===== src/rtl/encode_pack_pkg.sv =====
// encode_pkg: shared types and width helpers for the encode_pack bit packer.
//   state_e    - packer FSM states (RUN / FLUSH / DONE)
//   acc_width  - ACC_W  = OUT_W + CODE_W - 1, widest bit backlog the accumulator holds
//   cnt_width  - CNTB_W = $clog2(OUT_W + CODE_W), width of the bit counter
package encode_pkg;

    typedef enum logic [1:0] {
        RUN   = 2'd0,
        FLUSH = 2'd1,
        DONE  = 2'd2
    } state_e;

    function automatic int acc_width(input int out_w, input int code_w);
        return out_w + code_w - 1;
    endfunction

    function automatic int cnt_width(input int out_w, input int code_w);
        return $clog2(out_w + code_w);
    endfunction

endpackage


===== src/rtl/encode_pack_acc.sv =====
// encode_pack_acc: bit accumulator for the packer.
//   Holds the pending code bits (newest in the LSBs) and their count, masks
//   incoming codes to code_len bits, and extracts the oldest OUT_W bits
//   (word_o) or the zero-padded remainder (tail_word_o).
// Ports:
//   clk, rst_n, ce   clock, synchronous active-low reset, clock enable
//   accept_i         append code_data_i[code_len_i-1:0] this cycle
//   code_data_i      right-aligned code, bits at/above code_len_i ignored
//   code_len_i       number of valid code bits (0..CODE_W)
//   emit_i           oldest OUT_W bits leave this cycle
//   tail_i           remaining (< OUT_W) bits leave this cycle
//   full_o           at least OUT_W bits pending
//   empty_o          no bits pending
//   cnt_avail_o      bit count left after this cycle's emit
//   word_o           oldest OUT_W pending bits, first bit in MSB
//   tail_word_o      remaining bits left-justified, LSBs zero
module encode_pack_acc
    import encode_pkg::*;
#(
    parameter int OUT_W  = 16,
    parameter int CODE_W = 13,
    parameter int LEN_W  = 4,
    // Derived widths; leave at their defaults.
    parameter int ACC_W  = acc_width(OUT_W, CODE_W),
    parameter int CNTB_W = cnt_width(OUT_W, CODE_W)
) (
    input  logic              clk,
    input  logic              rst_n,
    input  logic              ce,
    input  logic              accept_i,
    input  logic [CODE_W-1:0] code_data_i,
    input  logic [LEN_W-1:0]  code_len_i,
    input  logic              emit_i,
    input  logic              tail_i,
    output logic              full_o,
    output logic              empty_o,
    output logic [CNTB_W-1:0] cnt_avail_o,
    output logic [OUT_W-1:0]  word_o,
    output logic [OUT_W-1:0]  tail_word_o
);

    localparam logic [CNTB_W-1:0] OUT_WC = CNTB_W'(OUT_W);

    logic [ACC_W-1:0]  acc_q, acc_d;
    logic [CNTB_W-1:0] cnt_q, cnt_d;
    logic [CODE_W-1:0] code_mask;
    logic [CODE_W-1:0] code_masked;

    // A shift by CODE_W clears the ones, so len == CODE_W keeps every bit.
    assign code_mask   = ~({CODE_W{1'b1}} << code_len_i);
    assign code_masked = code_data_i & code_mask;

    assign full_o      = (cnt_q >= OUT_WC);
    assign empty_o     = (cnt_q == '0);
    assign cnt_avail_o = emit_i ? cnt_q - OUT_WC : cnt_q;

    // Bits above cnt_q are stale history; both extractors truncate them away.
    assign word_o      = OUT_W'(acc_q >> (cnt_q - OUT_WC));
    assign tail_word_o = OUT_W'(acc_q << (OUT_WC - cnt_q));

    // NOTE: every variable driven here gets a default first, so no path can
    // leave it unassigned and infer a latch.
    always_comb begin
        acc_d = acc_q;
        cnt_d = cnt_avail_o;
        if (tail_i) begin
            cnt_d = '0;
        end
        // Emit reads the pre-shift acc_q, so accept and emit can share a cycle.
        if (accept_i) begin
            acc_d = (acc_q << code_len_i) | ACC_W'(code_masked);
            cnt_d = cnt_d + CNTB_W'(code_len_i);
        end
    end

    // NOTE: state registers use non-blocking assignments so every flop samples
    // pre-edge values regardless of statement order.
    always_ff @(posedge clk) begin
        if (!rst_n) begin
            acc_q <= '0;
            cnt_q <= '0;
        end else if (ce) begin
            acc_q <= acc_d;
            cnt_q <= cnt_d;
        end
    end

endmodule


===== src/rtl/encode_pack.sv =====
// encode_pack: packs variable-length MSB-first codes into OUT_W-bit words.
// Ports:
//   clk, rst_n, ce          clock, synchronous active-low reset, clock enable
//   code_valid/code_ready   input code handshake
//   code_data, code_len     right-aligned code and its length (0..CODE_W)
//   finish                  end of stream, honoured only in RUN
//   data_o, valid_o         packed output word, first code bit in MSB
//   out_ready               downstream accepts when valid_o & out_ready & ce
//   done_o                  one-cycle pulse once the stream is fully emitted
//   word_cnt                words handed off in the current stream (saturating)
module encode_pack
    import encode_pkg::*;
#(
    parameter int OUT_W  = 16,
    parameter int CODE_W = 13,
    parameter int LEN_W  = 4,
    parameter int CNT_W  = 21
) (
    input  logic              clk,
    input  logic              rst_n,
    input  logic              ce,
    input  logic              code_valid,
    input  logic [CODE_W-1:0] code_data,
    input  logic [LEN_W-1:0]  code_len,
    output logic              code_ready,
    input  logic              finish,
    output logic [OUT_W-1:0]  data_o,
    output logic              valid_o,
    input  logic              out_ready,
    output logic              done_o,
    output logic [CNT_W-1:0]  word_cnt
);

    localparam int CNTB_W = cnt_width(OUT_W, CODE_W);
    localparam logic [CNTB_W-1:0] OUT_WC = CNTB_W'(OUT_W);

    state_e             state_q, state_d;
    logic [OUT_W-1:0]   data_q;
    logic               valid_q;
    logic [CNT_W-1:0]   word_cnt_q;

    logic               full, empty;
    logic [CNTB_W-1:0]  cnt_avail;
    logic [OUT_W-1:0]   word, tail_word;
    logic               out_free, emit, tail, accept, handshake;

    // The output register can take a word when empty or being drained now.
    assign out_free  = !valid_q || out_ready;
    assign emit      = ce && full && out_free;
    assign tail      = ce && (state_q == FLUSH) && !full && !empty && out_free;
    assign accept    = code_valid && code_ready;
    assign handshake = ce && valid_q && out_ready;

    encode_pack_acc #(
        .OUT_W  (OUT_W),
        .CODE_W (CODE_W),
        .LEN_W  (LEN_W)
    ) u_acc (
        .clk         (clk),
        .rst_n       (rst_n),
        .ce          (ce),
        .accept_i    (accept),
        .code_data_i (code_data),
        .code_len_i  (code_len),
        .emit_i      (emit),
        .tail_i      (tail),
        .full_o      (full),
        .empty_o     (empty),
        .cnt_avail_o (cnt_avail),
        .word_o      (word),
        .tail_word_o (tail_word)
    );

    // FSM state register
    always_ff @(posedge clk) begin
        if (!rst_n) begin
            state_q <= RUN;
        end else if (ce) begin
            state_q <= state_d;
        end
    end

    // FSM next state
    always_comb begin
        state_d = state_q;
        unique case (state_q)
            RUN:     if (finish) state_d = FLUSH;
            // Leave only once every bit has been handed off downstream.
            FLUSH:   if (empty && !valid_q) state_d = DONE;
            DONE:    state_d = RUN;
            default: state_d = RUN;
        endcase
    end

    // FSM outputs
    always_comb begin
        done_o     = (state_q == DONE);
        code_ready = ce && (state_q == RUN) && (cnt_avail < OUT_WC);
    end

    // Output register and per-stream word counter
    always_ff @(posedge clk) begin
        if (!rst_n) begin
            data_q     <= '0;
            valid_q    <= 1'b0;
            word_cnt_q <= '0;
        end else if (ce) begin
            if (emit) begin
                data_q  <= word;
                valid_q <= 1'b1;
            end else if (tail) begin
                data_q  <= tail_word;
                valid_q <= 1'b1;
            end else if (handshake) begin
                valid_q <= 1'b0;
            end

            if (state_q == DONE) begin
                word_cnt_q <= '0;
            end else if (handshake && !(&word_cnt_q)) begin
                word_cnt_q <= word_cnt_q + CNT_W'(1);
            end
        end
    end

    assign data_o   = data_q;
    assign valid_o  = valid_q;
    assign word_cnt = word_cnt_q;

endmodule


===== config.mk =====
export PLATFORM = asap7
export DESIGN_NAME = encode_pack
export DESIGN_NICKNAME = d
export VERILOG_FILES = /design/src/rtl/encode_pack_pkg.sv /design/src/rtl/encode_pack_acc.sv /design/src/rtl/encode_pack.sv
export SDC_FILE = /design/constraint.sdc
export NUM_CORES = 1
export LEC_CHECK = 0
export ABC_CLOCK_PERIOD_IN_PS = 250
export BUFFER_PORTS_ARGS = -buffer_cell BUFx2_ASAP7_75t_R
export CAP_MARGIN = 25
export CORE_UTILIZATION = 40
export CORNER = BC
export DETAILED_ROUTE_END_ITERATION = 7
export GPL_TIMING_DRIVEN = 1
export PLACE_DENSITY = 0.7
export SLEW_MARGIN = 20
export SYNTH_ARGS = -nofsm -noshare
export SYNTH_HDL_FRONTEND = slang
export SYNTH_SLANG_ARGS = --single-unit

===== constraint.sdc =====
# times in ps, capacitances in fF
create_clock -name clk -period 250 [get_ports clk]
set_input_delay 12.5 -clock clk [delete_from_list [all_inputs] [get_ports clk]]
set_output_delay 12.5 -clock clk [all_outputs]
set_load 2 [all_outputs]

===== asap7_excerpts/config.mk =====
# Excerpt of asap7/config.mk
# A value set with ?= is a default, which the design's own settings replace.
export DONT_USE_CELLS          = *x1p*_ASAP7* *xp*_ASAP7*
export DONT_USE_CELLS          += SDF* ICG*
export PLACE_DENSITY ?= 0.60
export MIN_ROUTING_LAYER       ?= M2
export MIN_CLK_ROUTING_LAYER   ?= M4
export MAX_ROUTING_LAYER       ?= M7

===== asap7_excerpts/tech.lef =====
# Excerpt of asap7/lef/asap7_tech_1x_201209.lef
LAYER M1
  TYPE ROUTING ;
  DIRECTION VERTICAL ;
  PITCH 0.036 ;
  WIDTH 0.018 ;
END M1
LAYER M2
  TYPE ROUTING ;
  DIRECTION HORIZONTAL ;
  WIDTH 0.018 ;
  PITCH 0.045 0.036 ;
END M2
LAYER M3
  TYPE ROUTING ;
  DIRECTION VERTICAL ;
  PITCH 0.036 ;
  WIDTH 0.018 ;
END M3
LAYER M4
  TYPE ROUTING ;
  DIRECTION HORIZONTAL ;
  PITCH 0.048 ;
  WIDTH 0.024 ;
END M4
LAYER M5
  TYPE ROUTING ;
  DIRECTION VERTICAL ;
  PITCH 0.048 ;
  WIDTH 0.024 ;
END M5
LAYER M6
  TYPE ROUTING ;
  DIRECTION HORIZONTAL ;
  PITCH 0.064 ;
  WIDTH 0.032 ;
END M6
LAYER M7
  TYPE ROUTING ;
  DIRECTION VERTICAL ;
  PITCH 0.064 ;
  WIDTH 0.032 ;
  TYPE ROUTING ;
  DIRECTION VERTICAL ;
END M7
# Excerpt of asap7/lef/asap7sc7p5t_28_R_1x_220121a.lef
SITE asap7sc7p5t
  CLASS CORE ;
  SIZE 0.054 BY 0.270 ;
END asap7sc7p5t

===== asap7_excerpts/setRC.tcl =====
# Excerpt of asap7/setRC.tcl
# kohm/um and fF/um, for estimates until the routed wires are extracted.
set_layer_rc -layer M2 -resistance 4.62311E-02 -capacitance 1.84542E-01
set_layer_rc -layer M3 -resistance 3.63251E-02 -capacitance 1.53955E-01
set_layer_rc -layer M4 -resistance 2.03083E-02 -capacitance 1.89434E-01
set_layer_rc -layer M5 -resistance 1.93005E-02 -capacitance 1.71593E-01
set_layer_rc -layer M6 -resistance 1.18619E-02 -capacitance 1.76146E-01
set_layer_rc -layer M7 -resistance 1.25311E-02 -capacitance 1.47030E-01
set_wire_rc -signal -resistance 3.23151E-02 -capacitance 1.73323E-01
set_wire_rc -clock -resistance 5.13971E-02 -capacitance 1.44549E-01

===== asap7_excerpts/cells.lib =====
/* Parts of the Liberty data used for synthesis and timing (excerpt, values as in the source).
   Cells: for some kinds of gate, the type with the most total area after synthesis of the first
   run. Some cells of the worst setup path after synthesis of the first run are included. Some of
   that path's arcs have their delay table, in full. The other tables are samples, cut to their
   first index points. All files have the units and conditions of the first. Other cells, attributes
   and tables are omitted. */
/* asap7/lib/NLDM/asap7sc7p5t_AO_RVT_FF_nldm_211120.lib.gz */
library (asap7sc7p5t_AO_RVT_FF_nldm_211120) {
  delay_model : table_lookup;
  capacitive_load_unit (1,ff);
  leakage_power_unit : "1pW";
  time_unit : "1ps";
  voltage_unit : "1V";
  nom_temperature : 0;
  nom_voltage : 0.77;
  operating_conditions (PVT_0P77V_0C) {
    process : 1;
    temperature : 0;
    voltage : 0.77;
  }
  lu_table_template (delay_template_7x7_x1) {
    variable_1 : input_net_transition;
    variable_2 : total_output_net_capacitance;
  }
  cell (AO21x1_ASAP7_75t_R) {
    area : 0.08748;
    leakage_power () {
      value : 82.0151;
    }
    pin (Y) {
      direction : output;
      function : "(A1 * A2) + (B)";
    }
    pin (A1) {
      direction : input;
      capacitance : 0.620008;
    }
    pin (A2) {
      direction : input;
      capacitance : 0.634173;
    }
    pin (B) {
      direction : input;
      capacitance : 0.634463;
    }
  }
  cell (AOI21x1_ASAP7_75t_R) {
    area : 0.11664;
    pin (Y) {
      direction : output;
      function : "(!A1 * !B) + (!A2 * !B)";
      timing () {
        related_pin : "A1";
        timing_sense : negative_unate;
        timing_type : combinational;
        cell_rise (delay_template_7x7_x1) {
          index_1 ("5, 10, 20, 40, 80, 160, 320");
          index_2 ("0.36, 0.72, 1.44, 2.88, 5.76, 11.52, 23.04");
          values ( \
            "5.96814, 7.00437, 8.97875, 12.7661, 20.1556, 34.7842, 63.9627", \
            "6.90835, 8.06032, 10.0689, 13.8955, 21.3279, 36.0135, 65.1987", \
            "8.19471, 9.52115, 11.8893, 16.1288, 23.6446, 38.3999, 67.5834", \
            "10.0914, 11.7436, 14.5985, 19.5889, 28.0893, 42.9824, 72.2318", \
            "12.8026, 14.9031, 18.5292, 24.7752, 35.0048, 51.9836, 82.2085", \
            "16.9301, 19.694, 24.4606, 32.3027, 45.0723, 65.3918, 100.019", \
            "23.0616, 26.7893, 33.0203, 43.1364, 59.5542, 85.3671, 126.967" \
          );
        }
      }
    }
    pin (A1) {
      direction : input;
      capacitance : 1.23979;
    }
    pin (A2) {
      direction : input;
      capacitance : 1.08977;
    }
    pin (B) {
      direction : input;
      capacitance : 1.24162;
    }
  }
}
/* asap7/lib/NLDM/asap7sc7p5t_INVBUF_RVT_FF_nldm_220122.lib.gz */
library (asap7sc7p5t_INVBUF_RVT_FF_nldm_211120) {
  cell (BUFx2_ASAP7_75t_R) {
    area : 0.0729;
    leakage_power () {
      value : 86.9786;
    }
    pin (Y) {
      direction : output;
      function : "A";
    }
    pin (A) {
      direction : input;
      capacitance : 0.577042;
    }
  }
}
/* asap7/lib/NLDM/asap7sc7p5t_OA_RVT_FF_nldm_211120.lib.gz */
library (asap7sc7p5t_OA_RVT_FF_nldm_211120) {
  power_lut_template (power_template_7x7_x1) {
    variable_1 : input_transition_time;
    variable_2 : total_output_net_capacitance;
  }
  cell (OA211x2_ASAP7_75t_R) {
    area : 0.11664;
    leakage_power () {
      value : 109.87;
    }
    pin (Y) {
      direction : output;
      function : "(A1 * B * C) + (A2 * B * C)";
      internal_power () {
        related_pin : "C";
        when : "(!A1 * A2 * B)";
        rise_power (power_template_7x7_x1) {
          index_1 ("5, 10");
          index_2 ("1.44, 2.88, 5.76");
          values ( \
            "0.241871, 0.248194, 0.257926", \
            "0.239628, 0.245737, 0.255553" \
          );
        }
      }
    }
    pin (A1) {
      direction : input;
      capacitance : 0.541166;
    }
    pin (A2) {
      direction : input;
      capacitance : 0.570419;
    }
    pin (B) {
      direction : input;
      capacitance : 0.437017;
    }
    pin (C) {
      direction : input;
      capacitance : 0.447261;
    }
  }
}
/* asap7/lib/NLDM/asap7sc7p5t_SIMPLE_RVT_FF_nldm_211120.lib.gz */
library (asap7sc7p5t_SIMPLE_RVT_FF_nldm_250407) {
  lu_table_template (delay_template_7x7) {
    variable_1 : input_net_transition;
    variable_2 : total_output_net_capacitance;
  }
  cell (AND2x2_ASAP7_75t_R) {
    area : 0.08748;
    pin (Y) {
      direction : output;
      function : "(A * B)";
      timing () {
        related_pin : "B";
        timing_sense : positive_unate;
        timing_type : combinational;
        cell_rise (delay_template_7x7) {
          index_1 ("5, 10, 20, 40, 80, 160, 320");
          index_2 ("1.44, 2.88, 5.76, 11.52, 23.04, 46.08, 92.16");
          values ( \
            "14.5526, 17.064, 21.3821, 29.3052, 44.6323, 75.0805, 135.871", \
            "16.0074, 18.5079, 22.8394, 30.7643, 46.0984, 76.553, 137.348", \
            "18.674, 21.1732, 25.5252, 33.439, 48.7714, 79.2408, 140.036", \
            "22.2, 24.7497, 29.1523, 37.1895, 52.5519, 83.0027, 143.811", \
            "26.787, 29.3834, 33.8191, 41.8233, 57.2419, 87.7866, 148.593", \
            "32.2677, 35.0826, 39.6322, 47.6557, 62.9111, 93.4601, 154.605", \
            "38.3376, 41.5458, 46.4652, 54.6509, 69.957, 100.328, 161.188" \
          );
        }
      }
    }
    pin (A) {
      direction : input;
      capacitance : 0.565527;
    }
    pin (B) {
      direction : input;
      capacitance : 0.577011;
    }
  }
  cell (NAND2x1_ASAP7_75t_R) {
    area : 0.08748;
    cell_leakage_power : 73.0228;
    leakage_power () {
      value : 73.0228;
    }
    pin (Y) {
      direction : output;
      function : "(!A) + (!B)";
    }
    pin (A) {
      direction : input;
      capacitance : 1.07898;
    }
    pin (B) {
      direction : input;
      capacitance : 1.08055;
    }
  }
}
/* asap7/lib/NLDM/asap7sc7p5t_SEQ_RVT_FF_nldm_220123.lib */
library (asap7sc7p5t_SEQ_RVT_FF_nldm_220123) {
  power_lut_template (passive_power_template_7x1) {
    variable_1 : input_transition_time;
  }
  cell (DFFHQNx1_ASAP7_75t_R) {
    area : 0.2916;
    leakage_power () {
      value : 150.698;
    }
    pin (QN) {
      direction : output;
      function : "IQN";
    }
    pin (CLK) {
      direction : input;
      capacitance : 0.52201;
      internal_power () {
        when : "(!D * !QN)";
        fall_power (passive_power_template_7x1) {
          index_1 ("5, 10, 20");
          values ( \
            "0.729938, 0.724046, 0.718802" \
          );
        }
      }
    }
    pin (D) {
      direction : input;
      capacitance : 0.62135;
    }
    ff (IQN,IQNN) {
      clocked_on : "CLK";
      next_state : "!D";
    }
  }
}

* The excerpt's cells in the synthesized netlist of the first run
Instances and area:
- DFFHQNx1 | number 73, area of all instances 21.287 um2
- OA211x2 | number 121, area of all instances 14.113 um2
- AO21x1 | number 84, area of all instances 7.348 um2
- BUFx2 | number 76, area of all instances 5.540 um2
- NAND2x1 | number 53, area of all instances 4.636 um2
- AND2x2 | number 36, area of all instances 3.149 um2
- AOI21x1 | number 11, area of all instances 1.283 um2
- other types (34) | number 454, area of all instances 42.165 um2
- all cells | number 908, area of all instances 99.523 um2

* Cell delays on the worst setup path before layout of the first run
Ideal clock, no wire load.
Launch: path kind register to register, clock arrival at the launching flip-flop 0.0 ps
Arcs:
- DFFHQNx1 | arc CLK to QN, edges rise to fall, slew at the input 0.0 ps, fanout 6, output load 4.35 fF, cell delay 44.6 ps, output arrival 44.6 ps
- OR3x2 | arc A to Y, edges fall to fall, slew at the input 31.6 ps, fanout 5, output load 3.03 fF, cell delay 33.2 ps, output arrival 77.7 ps
- OR4x1 | arc C to Y, edges fall to fall, slew at the input 14.6 ps, fanout 1, output load 1.33 fF, cell delay 29.2 ps, output arrival 106.9 ps
- BUFx6f | arc A to Y, edges fall to fall, slew at the input 13.2 ps, fanout 8, output load 5.88 fF, cell delay 16.0 ps, output arrival 122.9 ps
- OR3x2 | arc A to Y, edges fall to fall, slew at the input 8.5 ps, fanout 3, output load 2.96 fF, cell delay 26.6 ps, output arrival 149.6 ps
- AOI21x1 | arc A1 to Y, edges fall to rise, slew at the input 14.1 ps, fanout 8, output load 6.16 fF, cell delay 23.3 ps, output arrival 172.9 ps
- OR4x2 | arc D to Y, edges rise to rise, slew at the input 40.7 ps, fanout 2, output load 2.09 fF, cell delay 22.4 ps, output arrival 195.2 ps
- XNOR2x2 | arc B to Y, edges rise to rise, slew at the input 10.1 ps, fanout 1, output load 0.58 fF, cell delay 20.4 ps, output arrival 215.6 ps
- AND2x2 | arc B to Y, edges rise to rise, slew at the input 6.6 ps, fanout 1, output load 0.62 fF, cell delay 13.6 ps, output arrival 229.2 ps
At the end point: data arrival time 229.2 ps, required time 235.0 ps, path slack 5.7 ps

==> summary.md, run 1 <==
| Metric | Value |
|---|---|
| Reg2Reg Depth | `8` |
| Adder-cell share of the synthesized area | `0.4688%` |
| Slew @ Worst Pin | `101.6 ps` |
| Area grow syn2layout | `11.25%` |
| CP Class | `register to register` |
| Hold Crit Start | `code_valid` |
| Share of the synthesized area in the top cell type | `21.39%` |
| Remaining antenna violation count after routing | `0` |
| DP HPWL | `1.868 mm` |
| Max rail drop VDD | `4.078 mV` |
| DRC errors left | `0` |
| M3 wire length | `1.142 mm` |
| PnR Total Power | `1288 µW` |
| CP Launch Point | `word_cnt[1]` |
| Syn Nets | `932` |
| Wire per inst | `2.215 µm` |
| Site row count | `58` |
| Clock buffer count from CTS | `9` |
| CP Max Fanout | `11` |
| Initial Utilization | `40.44%` |
| Final wirelength | `2.434 mm` |
| N_diodes | `0` |
| Main combinational cell family by area after synthesis | `compound AO/OA/AOI/OAI gates` |
| Pwr/cell area | `11640 nW/µm²` |
| Lkg Pwr | `0.08048 µW` |
| Final worst slack | `9.976 ps` |
| First-pass GRT wire length | `3.824 mm` |
| Fin crit share | `96.01%` |
| Die height | `17.77 µm` |
| R2R Setup Slk | `10 ps` |
| Clk sinks | `73` |
| XOR/XNOR Fraction of Synth Area | `1.128%` |
| Crit. End Element | `register` |
| WL M4 | `268 µm` |
| Synth top area cells | `DFFHQNx1 21%, OA211x2 14%, OA21x2 10%` |
| Reg-to-reg endpoint | `word_cnt[14]` |
| CTS H-tree depth | `3` |
| Compound-Gate Fraction of Synth Area | `41.77%` |
| Post-CTS Setup Bufs | `0` |
| Main synth FF type | `DFFHQNx1` |
| Io pins | `63` |
| Gr usage total | `9.075%` |
| Setup WS pre-CTS | `1.963 ps` |
| Power share of the clock group | `25.6%` |
| Mapped Area | `99.52 µm²` |
| M2 WL | `962 µm` |
| Critical path startpoint category | `register` |
| Hold Path Depth | `3` |
| Largest net degree at the start of global routing | `37` |
| Vias in the first global route | `7685` |
| Reg2reg start | `word_cnt[1]` |
| Fill cells | `1267` |
| Routed vias/inst | `7.992` |
| Sequential power share | `37.6%` |
| Simple-Gate Fraction of Synth Area | `24.96%` |
| Nets | `1002` |
| Worst path required time | `296 ps` |
| DRT iter0 DRCs | `348` |
| Sw Pwr | `470.7 µW` |
| Finish-stage setup viols | `0` |
| Die Wd | `17.77 µm` |
| Fraction of layout cells with a size suffix above 1 | `47.81%` |
| Placed cells | `1069` |
| Die area | `315.9 µm²` |
| Asr flop ratio synth | `0%` |
| Unrepaired setup endpoints after global routing | `false` |
| Switching part of the total | `36.54%` |
| Syn avg cell area | `0.1096 µm²` |
| Port buffer count | `62` |
| Max Root-Sink Buffers | `2` |
| Latest clock arrival within the worst-skew pair | `51 ps` |
| Top Layer Used | `M5` |
| Yosys top cell by area | `DFFHQNx1` |
| Placeable Area | `246.1 µm²` |
| Int Power | `817.6 µW` |
| Slew Limit Fails | `0` |
| Post-synth cell types | `41` |
| GP Congestion | `0.6286` |
| GRT overflow | `0` |
| Logic gate share of total power | `36.8%` |
| Maxcap violations | `0` |
| Synth Register Bits | `73` |
| Post-Synthesis Cells | `908` |
| Max Clk Rate | `4166 MHz` |
| First-pass DRT Iterations | `4` |
| WHS Endpoint | `u_acc.cnt_q[4]` |
| Fin cells | `1099` |
| CTS tree | `done` |
| Hold Crit Class | `primary input to register` |
| Clk slew on worst S/H paths | `23 ps` |
| Routed via count | `8783` |
| Final Skew | `4.569 ps` |
| Critical path arrival | `286 ps` |
| Sequential area share after synthesis | `21.39%` |
| Outcome | `complete, no violations` |
| Relative slew margins | `68.26%` |
| Period minus WS final | `240.0 ps` |
| Root buffer cell | `BUFx4` |
| Setup TNS Final | `0 ps` |
| Synth warn | `1` |
| Final hold violations | `0` |
-- Yosys cell counts (all sizes together), types with 2 or more instances --
| master | count |
|---|---|
| OA211 | 121 |
| OA21 | 99 |
| INV | 90 |
| AO21 | 84 |
| BUF | 83 |
| DFFHQN | 73 |
| OR3 | 57 |
| NAND2 | 53 |
| AND2 | 36 |
| NOR2 | 36 |
| AND3 | 34 |
| OR2 | 28 |
| OAI21 | 21 |
| AO32 | 15 |
| OR4 | 13 |
| AOI21 | 11 |
| AND4 | 9 |
| AO221 | 7 |
| OAI22 | 6 |
| XNOR2 | 6 |
| AO22 | 4 |
| OA31 | 4 |
| OR5 | 4 |
| AOI211 | 3 |
| MAJ | 2 |
| NOR3 | 2 |
-- layer usage --
layer  track usage [%]  up-vias
M7                   0        -
M3               17.12      597
M6                   0        0
M4               1.950       59
M5               2.181        0
M1                   -     3415
M2               23.06     4712
-- cells by family (layout without fill, tap and decap cells) --
| kind of cell | count (synthesis) | count (layout) |
|---|---|---|
| AOI/OAI and AO/OA | 379 | 379 |
| and+or+nand+nor | 273 | 273 |
| buffers and inverters | 173 | 248 |
| DFF | 73 | 73 |
| xor gates and xnor gates | 7 | 7 |
| adders and majority gates | 3 | 3 |
-- repair_timing --
item	in CTS	in global routing
resized for setup	0	1
setup endpoints to repair	0	1
hold buffers	14	0
endpoints found under the hold margin	12	0
-- worst max path at each step --
stage	to	slack, ps	depth (start not counted)
CTS	word_cnt[14]	6	8
finish	word_cnt[14]	10	8
floorplan	word_cnt[10]	6	8
detailed placement	word_cnt[14]	2	8
global route	word_cnt[14]	4	8
global placement	word_cnt[14]	4	8
-- stage by stage --
stage	hold WS, ps	area [µm²]	util (%)
final	3.566	110.7	44.99
after global routing	0.6502	110.7	44.99
after CTS	0.1289	110.7	44.99
after detailed placement	36.15	107.5	43.68
after global placement	35.86	107.5	43.68
after floorplan	22.06	99.52	-
-- cell type report --
cell class	count	area (µm²)	area share, %
clock inverter	7	1.283	1.159
inverter	90	3.937	3.555
multi-input combinational	662	68.02	61.43
sequential	73	21.29	19.23
tap	116	3.383	3.055
timing repair buffer	142	11.90	10.75
clock buffer	9	0.9185	0.8296
-- critical path: stages (launching register included) --
cell,delay [ps]
DFFHQNx1,41
OR3x2,27
OR4x2,42
OR3x2,32
AOI21x1,13
BUFx3,24
OR4x2,19
XNOR2x2,21
AND2x2,14
-- flip-flops by register name, indices dropped and copies added, names as in the netlist --
signal       flops
state_q          2
word_cnt        21
data_o          16
valid_o          1
u_acc.cnt_q      5
u_acc.acc_q     28
-- power groups by stage --
stage	Sequential [µW]	Combinational (µW)	Clock (µW)
after floorplan	496	402	0
after global placement	502	463	0
after detailed placement	502	464	0
after CTS	484	470	331
after global routing	486	491	346
final	484	474	330
-- cells in the final DEF (no fill, tap or decap), drive strengths merged --
cell,Yosys,final
AND5,1,1
OA31,4,4
AOI22,1,1
OR5,4,4
OA21,99,99
AOI211,3,3
OA33,1,1
AO222,1,1
XNOR2,6,6
AO221,7,7
NOR2,36,36
OAI22,6,6
NOR3,2,2
OA211,121,121
OR3,57,57
OR2,28,28
AND4,9,9
NAND2,53,53
CKINVDC,0,2
AND3,34,34
AO22,4,4
BUF,83,151
XOR2,1,1
MAJ,2,2
OAI21,21,21
OR4,13,13
AO21,84,84
AO32,15,15
DFFHQN,73,73
AO211,1,1
AOI21,11,11
INV,90,95
AND2,36,36
FA,1,1
No activity file was read; power rests on OpenSTA's default activity.
==> inputs of run 2 (changes only) <==
--- a/config.mk
+++ b/config.mk
@@ -10,6 +10,7 @@
 export CAP_MARGIN = 25
 export CORE_UTILIZATION = 40
 export CORNER = BC
+export CTS_BUF_LIST = BUFx16f_ASAP7_75t_R
 export DETAILED_ROUTE_END_ITERATION = 7
 export GPL_TIMING_DRIVEN = 1
 export PLACE_DENSITY = 0.7
==> run 2 against run 1 <==
Via count fell by 0.47%; critical path type unchanged; clock power rose by 84%; largest power group is now the clock network; global-route usage barely moved; count of clock-buffer cells in the layout did not move; routed wire length rose by 0.21%.
==> summary.md, run 2 (synthesis results as in run 1) <==
| Metric | Value |
|---|---|
| Lkg Pwr | `0.08215 µW (+2.1%)` |
| Power share of the clock group | `38.7% (+13 points)` |
| Max rail drop VDD | `6.044 mV (+48%)` |
| Clk slew on worst S/H paths | `10 ps (-13 ps)` |
| Die height | `17.77 µm (unchanged)` |
| Critical path startpoint category | `register` |
| Slowest stage delay, CP | `42 ps (about the same)` |
| DP HPWL | `1.868 mm (unchanged)` |
| Max Root-Sink Buffers | `2 (unchanged)` |
| Gr usage total | `9.028% (-0.047 points)` |
| First-pass DRT Iterations | `4 (unchanged)` |
| Nets | `990 (-1.2%)` |
| Worst path required time | `281 ps (-15 ps)` |
| Switching part of the total | `32.41% (-4.1 points)` |
| Clk sinks | `73 (unchanged)` |
| Top Layer Used | `M5` |
| DRC errors left | `0 (unchanged)` |
| M2 WL | `964 µm (+0.21%)` |
| Highest-delay cell along the critical path | `OR4x2` |
| Clock buffer count from CTS | `9 (unchanged)` |
| Max reg flops | `28 (unchanged)` |
| Int Power | `1059 µW (+30%)` |
| Wire per inst | `2.244 µm (+1.3%)` |
| DP Area | `107.5 µm² (unchanged)` |
| DRT iter0 DRCs | `305 (-12%)` |
| N_diodes | `0 (unchanged)` |
| First-pass GRT wire length | `3.814 mm (-0.26%)` |
| GRT overflow | `0 (unchanged)` |
| Largest net degree at the start of global routing | `37 (unchanged)` |
| Fin crit share | `95.65% (-0.36 points)` |
| Crit. End Element | `register` |
| Cell family with most CP delay | `simple AND/OR/NAND/NOR gates` |
| GP Congestion | `0.6286 (unchanged)` |
| Root buffer cell | `BUFx16f` |
| Remaining antenna violation count after routing | `0 (unchanged)` |
| Latest clock arrival within the worst-skew pair | `40 ps (-11 ps)` |
| Design area | `111.8 µm² (+0.99%)` |
| Worst path buffer plus inverter count | `1 (unchanged)` |
| CP Max Fanout | `11 (unchanged)` |
| Reg area | `21.29 µm² (unchanged)` |
| Fill cells | `1254 (-1.0%)` |
| Io pins | `63 (unchanged)` |
| WL M4 | `263 µm (-1.9%)` |
| Site row count | `58 (unchanged)` |
| Die area | `315.9 µm² (unchanged)` |
| Slew @ Worst Pin | `102.4 ps (+0.8525 ps)` |
| Period minus WS final | `239.1 ps (-0.9099 ps)` |
| Relative slew margins | `67.99% (-0.27 points)` |
| Post-CTS Setup Bufs | `0 (unchanged)` |
| Unrepaired setup endpoints after global routing | `false` |
| Die Wd | `17.77 µm (unchanged)` |
| Critical path arrival | `270 ps (-16 ps)` |
| Pwr/cell area | `14010 nW/µm² (+20%)` |
| Final wirelength | `2.439 mm (+0.21%)` |
| Sw Pwr | `507.7 µW (+7.9%)` |
| Placeable Area | `246.1 µm² (unchanged)` |
| Maxcap violations | `0 (unchanged)` |
| CTS tree | `done` |
| M3 wire length | `1.158 mm (+1.4%)` |
| Port buffer count | `62 (unchanged)` |
| Largest Register | `u_acc.acc_q` |
| Final hold violations | `0 (unchanged)` |
| Setup TNS Final | `0 ps (unchanged)` |
| Area grow syn2layout | `12.35%` |
| Initial Utilization | `40.44% (unchanged)` |
| CTS H-tree depth | `3 (unchanged)` |
| Routed via count | `8742 (-0.47%)` |
| Slew Limit Fails | `0 (unchanged)` |
| Logic gate share of total power | `30.0% (-6.8 points)` |
| Fraction of layout cells with a size suffix above 1 | `47.17% (-0.64 points)` |
| Area of the multi-input gates | `68.02 µm² (unchanged)` |
| Vias in the first global route | `7615 (-0.91%)` |
| Sequential power share | `31.3% (-6.3 points)` |
| Hold Crit Class | `primary input to register` |
| R2R Setup Slk | `11 ps (about the same)` |
| CP Class | `register to register` |
| Most common cell after layout, fill and taps aside | `OA211x2` |
| Outcome | `complete, no violations` |
| Final Skew | `3.805 ps (-0.7640 ps)` |
| Routed vias/inst | `8.042 (+0.63%)` |
| Max Clk Rate | `4182 MHz (+0.38%)` |
| Finish-stage setup viols | `0 (unchanged)` |
| Crit-path cells | `OR3x2 > OR4x2 > OR3x2 > AOI21x1 > BUFx3 > OR4x2 > XNOR2x2 > AND2x2` |
| Most frequent cells in the layout | `121 x OA211x2, 99 x OA21x2, 90 x INVx1` |
[run 2: changes by cell type in the layout (fill, tap and decap cells not counted), sizes merged]
cell and delta:
BUF -12
[run 2: final timing paths]
kind                        to  depth (start not counted)         start
hold / removal      state_q[0]                          3        finish
setup / recovery  word_cnt[14]                          8   word_cnt[2]
setup reg to reg  word_cnt[14]                          8   word_cnt[2]
hold reg to reg   word_cnt[15]                          2  word_cnt[14]
[run 2: worst reg2reg max path, delay by kind of cell (launching register included)]
| family | cells | stage delay (ps) |
|---|---|---|
| compound gates | 1 | 14 |
| xor+xnor | 1 | 21 |
| buf+inv | 1 | 24 |
| flops | 1 | 37 |
| simple gates | 5 | 137 |
[run 2: metal layers]
layer / global-route usage, % / vias up
M7: 0 / -
M6: 0 / 0
M5: 1.927 / 0
M4: 2.011 / 54
M3: 17.22 / 578
M2: 22.85 / 4719
M1: - / 3391
[run 2: stage by stage]
stage | std cells | hold slack, ps | utilization, % | worst slack (ps) | total power, µW
detailed placement | 1069 | 36.15 | 43.68 | 1.963 | 966.1
global placement | 1069 | 35.86 | 43.68 | 4.484 | 964.4
global route | 1087 | 1.341 | 45.44 | 5.678 | 1602
finish | 1087 | 1.444 | 45.44 | 10.89 | 1567
floorplan | 908 | 22.06 | - | 5.724 | 898.1
CTS | 1087 | 0.4180 | 45.43 | 6.706 | 1565
[run 2: power groups by stage]
| stage | Sequential [µW] | Combinational, µW | Clock (µW) |
|---|---|---|---|
| after floorplan | 496 | 402 | 0 |
| after detailed placement | 502 | 464 | 0 |
| after global routing | 491 | 487 | 624 |
| after CTS | 490 | 466 | 609 |
| after global placement | 502 | 463 | 0 |
| final | 490 | 470 | 606 |
[run 2: what timing repair did]
item | 4_1_cts | 5_1_grt
hold endpoints to repair | 2 | 0
hold buffers | 2 | 0
gates resized for setup | 0 | 1
endpoints found under the setup margin | 0 | 1
[run 2: layout make-up]
type,count,share of cell area [%]
multi-input cells,662,60.83
flip-flops and latches,73,19.04
repair buffers,130,9.858
inverters,90,3.521
well taps,116,3.025
clock buffers,9,2.582
clock inverters,7,1.147
==> inputs of run 3 (changes only) <==
--- a/config.mk
+++ b/config.mk
@@ -14,6 +14,7 @@
 export DETAILED_ROUTE_END_ITERATION = 7
 export GPL_TIMING_DRIVEN = 1
 export PLACE_DENSITY = 0.7
+export RECOVER_POWER = 100
 export SLEW_MARGIN = 20
 export SYNTH_ARGS = -nofsm -noshare
 export SYNTH_HDL_FRONTEND = slang
==> run 3 against run 2 <==
Sequential power about the same; routed wire length up 0.12%; combinational power about the same; clock skew about the same; critical path type unchanged.
==> summary.md, run 3 (synthesis results as in run 1) <==
| Metric | Value |
|---|---|
| Outcome | `complete, no violations` |
| Unrepaired setup endpoints after global routing | `false` |
| Lkg Pwr | `0.08075 µW (-1.7%)` |
| Power share of the clock group | `38.8% (about the same)` |
| Final hold violations | `0 (unchanged)` |
| Max Clk Rate | `4186 MHz (about the same)` |
| Hold Crit Start | `finish` |
| Wire per inst | `2.247 µm (+0.12%)` |
| Clk slew on worst S/H paths | `10 ps (about the same)` |
| Highest-delay cell along the critical path | `DFFHQNx1` |
| Final wirelength | `2.442 mm (+0.12%)` |
| CTS H-tree depth | `3 (unchanged)` |
| Nets | `990 (unchanged)` |
| CTS tree | `done` |
| M3 wire length | `1.153 mm (-0.43%)` |
| Clock buffer count from CTS | `9 (unchanged)` |
| Crit-path most repeated cell | `OA211x2` |
| Design area | `111.3 µm² (-0.48%)` |
| Io pins | `63 (unchanged)` |
| DP Area | `107.5 µm² (unchanged)` |
| Switching part of the total | `32.48% (+0.077 points)` |
| DRT iter0 DRCs | `325 (+6.6%)` |
| First-pass GRT wire length | `3.814 mm (unchanged)` |
| Initial Utilization | `40.44% (unchanged)` |
| Most frequent cells in the layout | `121 x OA211x2, 99 x OA21x2, 90 x INVx1` |
| Max rail drop VDD | `6.049 mV (about the same)` |
| Die Wd | `17.77 µm (unchanged)` |
| CP Class | `register to register` |
| Int Power | `1056 µW (-0.25%)` |
| Critical path startpoint category | `register` |
| Most common cell after layout, fill and taps aside | `OA211x2` |
| GRT overflow | `0 (unchanged)` |
| Crit. End Element | `register` |
| Routed vias/inst | `8.050 (about the same)` |
| Reg-to-reg endpoint | `data_o[11]` |
| Hold Path Depth | `3 (unchanged)` |
| Logic gate share of total power | `29.9% (about the same)` |
| Setup TNS Final | `0 ps (unchanged)` |
| Period minus WS final | `238.9 ps (-0.2186 ps)` |
| Pwr/cell area | `14060 nW/µm² (+0.35%)` |
| Reg2reg start | `u_acc.cnt_q[1]` |
| First-pass DRT Iterations | `4 (unchanged)` |
| DP HPWL | `1.868 mm (unchanged)` |
| Final worst slack | `11.10 ps (+0.2186 ps)` |
| Worst path buffer plus inverter count | `2 (+1)` |
| M2 WL | `981 µm (+1.8%)` |
| Critical path arrival | `272 ps (+2 ps)` |
| Largest Register | `u_acc.acc_q` |
| Port buffer count | `62 (unchanged)` |
| Crit-path cells | `BUFx6f > BUFx2 > NAND2x1 > OA211x2 > OR3x1 > OA211x2 > AO21x1 > AO22x1 > OA21x2` |
| Finish-stage setup viols | `0 (unchanged)` |
| Latest clock arrival within the worst-skew pair | `39 ps (about the same)` |
| Setup WS pre-CTS | `1.963 ps (unchanged)` |
| Fraction of layout cells with a size suffix above 1 | `47.06% (-0.10 points)` |
| Number of cells on the critical path | `9 (+1)` |
| Vias in the first global route | `7615 (unchanged)` |
| Gr usage total | `9.028% (unchanged)` |
| Clk sinks | `73 (unchanged)` |
| Area grow syn2layout | `11.81%` |
| Site row count | `58 (unchanged)` |
| WHS Endpoint | `state_q[0]` |
| PnR Total Power | `1565 µW (-0.14%)` |
| Final Skew | `3.759 ps (-0.04608 ps)` |
| WL M4 | `256 µm (-2.7%)` |
| Relative slew margins | `67.80% (-0.19 points)` |
| Die height | `17.77 µm (unchanged)` |
| Hold Crit Class | `primary input to register` |
| Fin crit share | `95.56% (about the same)` |
| GP Congestion | `0.6286 (unchanged)` |
| Cell family with most CP delay | `compound AO/OA/AOI/OAI gates` |
| Max reg flops | `28 (unchanged)` |
| Routed via count | `8750 (+0.092%)` |
| Sequential power share | `31.3% (about the same)` |
| Slew @ Worst Pin | `103.0 ps (+0.6126 ps)` |
| CP Max Fanout | `24 (+13)` |
| Root buffer cell | `BUFx16f` |
| Die area | `315.9 µm² (unchanged)` |
| Slowest stage delay, CP | `47 ps (+5 ps)` |
| R2R Setup Slk | `11 ps (about the same)` |
| Placeable Area | `246.1 µm² (unchanged)` |
| Maxcap violations | `0 (unchanged)` |
| Final hold slack | `1.559 ps (+0.1146 ps)` |
| DRC errors left | `0 (unchanged)` |
| Reg2Reg Depth | `9 (+1)` |
| Slew Limit Fails | `0 (unchanged)` |
| Largest net degree at the start of global routing | `37 (unchanged)` |
| Sw Pwr | `508.2 µW (about the same)` |
| Max Root-Sink Buffers | `2 (unchanged)` |
| Worst path required time | `283 ps (+3 ps)` |
| N_diodes | `0 (unchanged)` |
| Remaining antenna violation count after routing | `0 (unchanged)` |
==> run 3: cell count changes in the layout (fill, tap and decap cells not counted) <==
cell,previous run,this run
NOR2x1,35,36
BUFx6f,10,8
NOR2x2,1,0
BUFx2,64,89
BUFx3,56,33
==> run 3: worst register-to-register path: stages (launching register included) <==
cell      delay, ps
DFFHQNx1         47
BUFx6f           23
BUFx2            29
NAND2x1           8
OA211x2          28
OR3x1            20
OA211x2          26
AO21x1           17
AO22x1           19
OA21x2           17
==> run 3: metal layers <==
metal	part of all wire, %	global-route usage [%]	up-vias
M1	-	-	3391
M2	40	22.85	4740
M3	47	17.22	565
M4	10	2.011	54
M5	2.1	1.927	0
M6	0	0	0
M7	0	0	-
==> run 3: worst max path at each step <==
stage	startpoint	endpoint	slack, ps
2_1_floorplan	word_cnt[0]	word_cnt[10]	6
3_3_place_gp	word_cnt[1]	word_cnt[14]	4
3_5_place_dp	word_cnt[1]	word_cnt[14]	2
4_1_cts	word_cnt[1]	word_cnt[14]	7
5_1_grt	u_acc.cnt_q[1]	data_o[11]	5
6_report	u_acc.cnt_q[1]	data_o[11]	11
==> run 3: power groups by stage <==
stage                     Combinational [µW]  Sequential (µW)  Clock [µW]
after floorplan                          402              496           0
after global placement                   463              502           0
after detailed placement                 464              502           0
after CTS                                466              490         609
after global routing                     484              491         624
final                                    467              490         607
==> run 3: timing repair <==
action                                  CTS  global route
hold endpoints to repair                  2             0
hold buffers                              2             0
setup buffers                             0             0
resized for setup                         0             1
endpoints found under the setup margin    0             1
==> run 3: per-stage QoR <==
step	instances	utilization, %
after floorplan	908	-
after CTS	1087	45.43
after global placement	1069	43.68
after global routing	1087	45.22
after detailed placement	1069	43.68
final	1087	45.22
==> run 3: area by class of cell <==
class                   count  area [µm²]
inverters                  90       3.937
fillers                  1267       134.8
clock inverters             7       1.283
well taps                 116       3.383
repair buffers            130       10.54
clock buffers               9       2.887
flip-flops and latches     73       21.29
multi-input cells         662       67.96
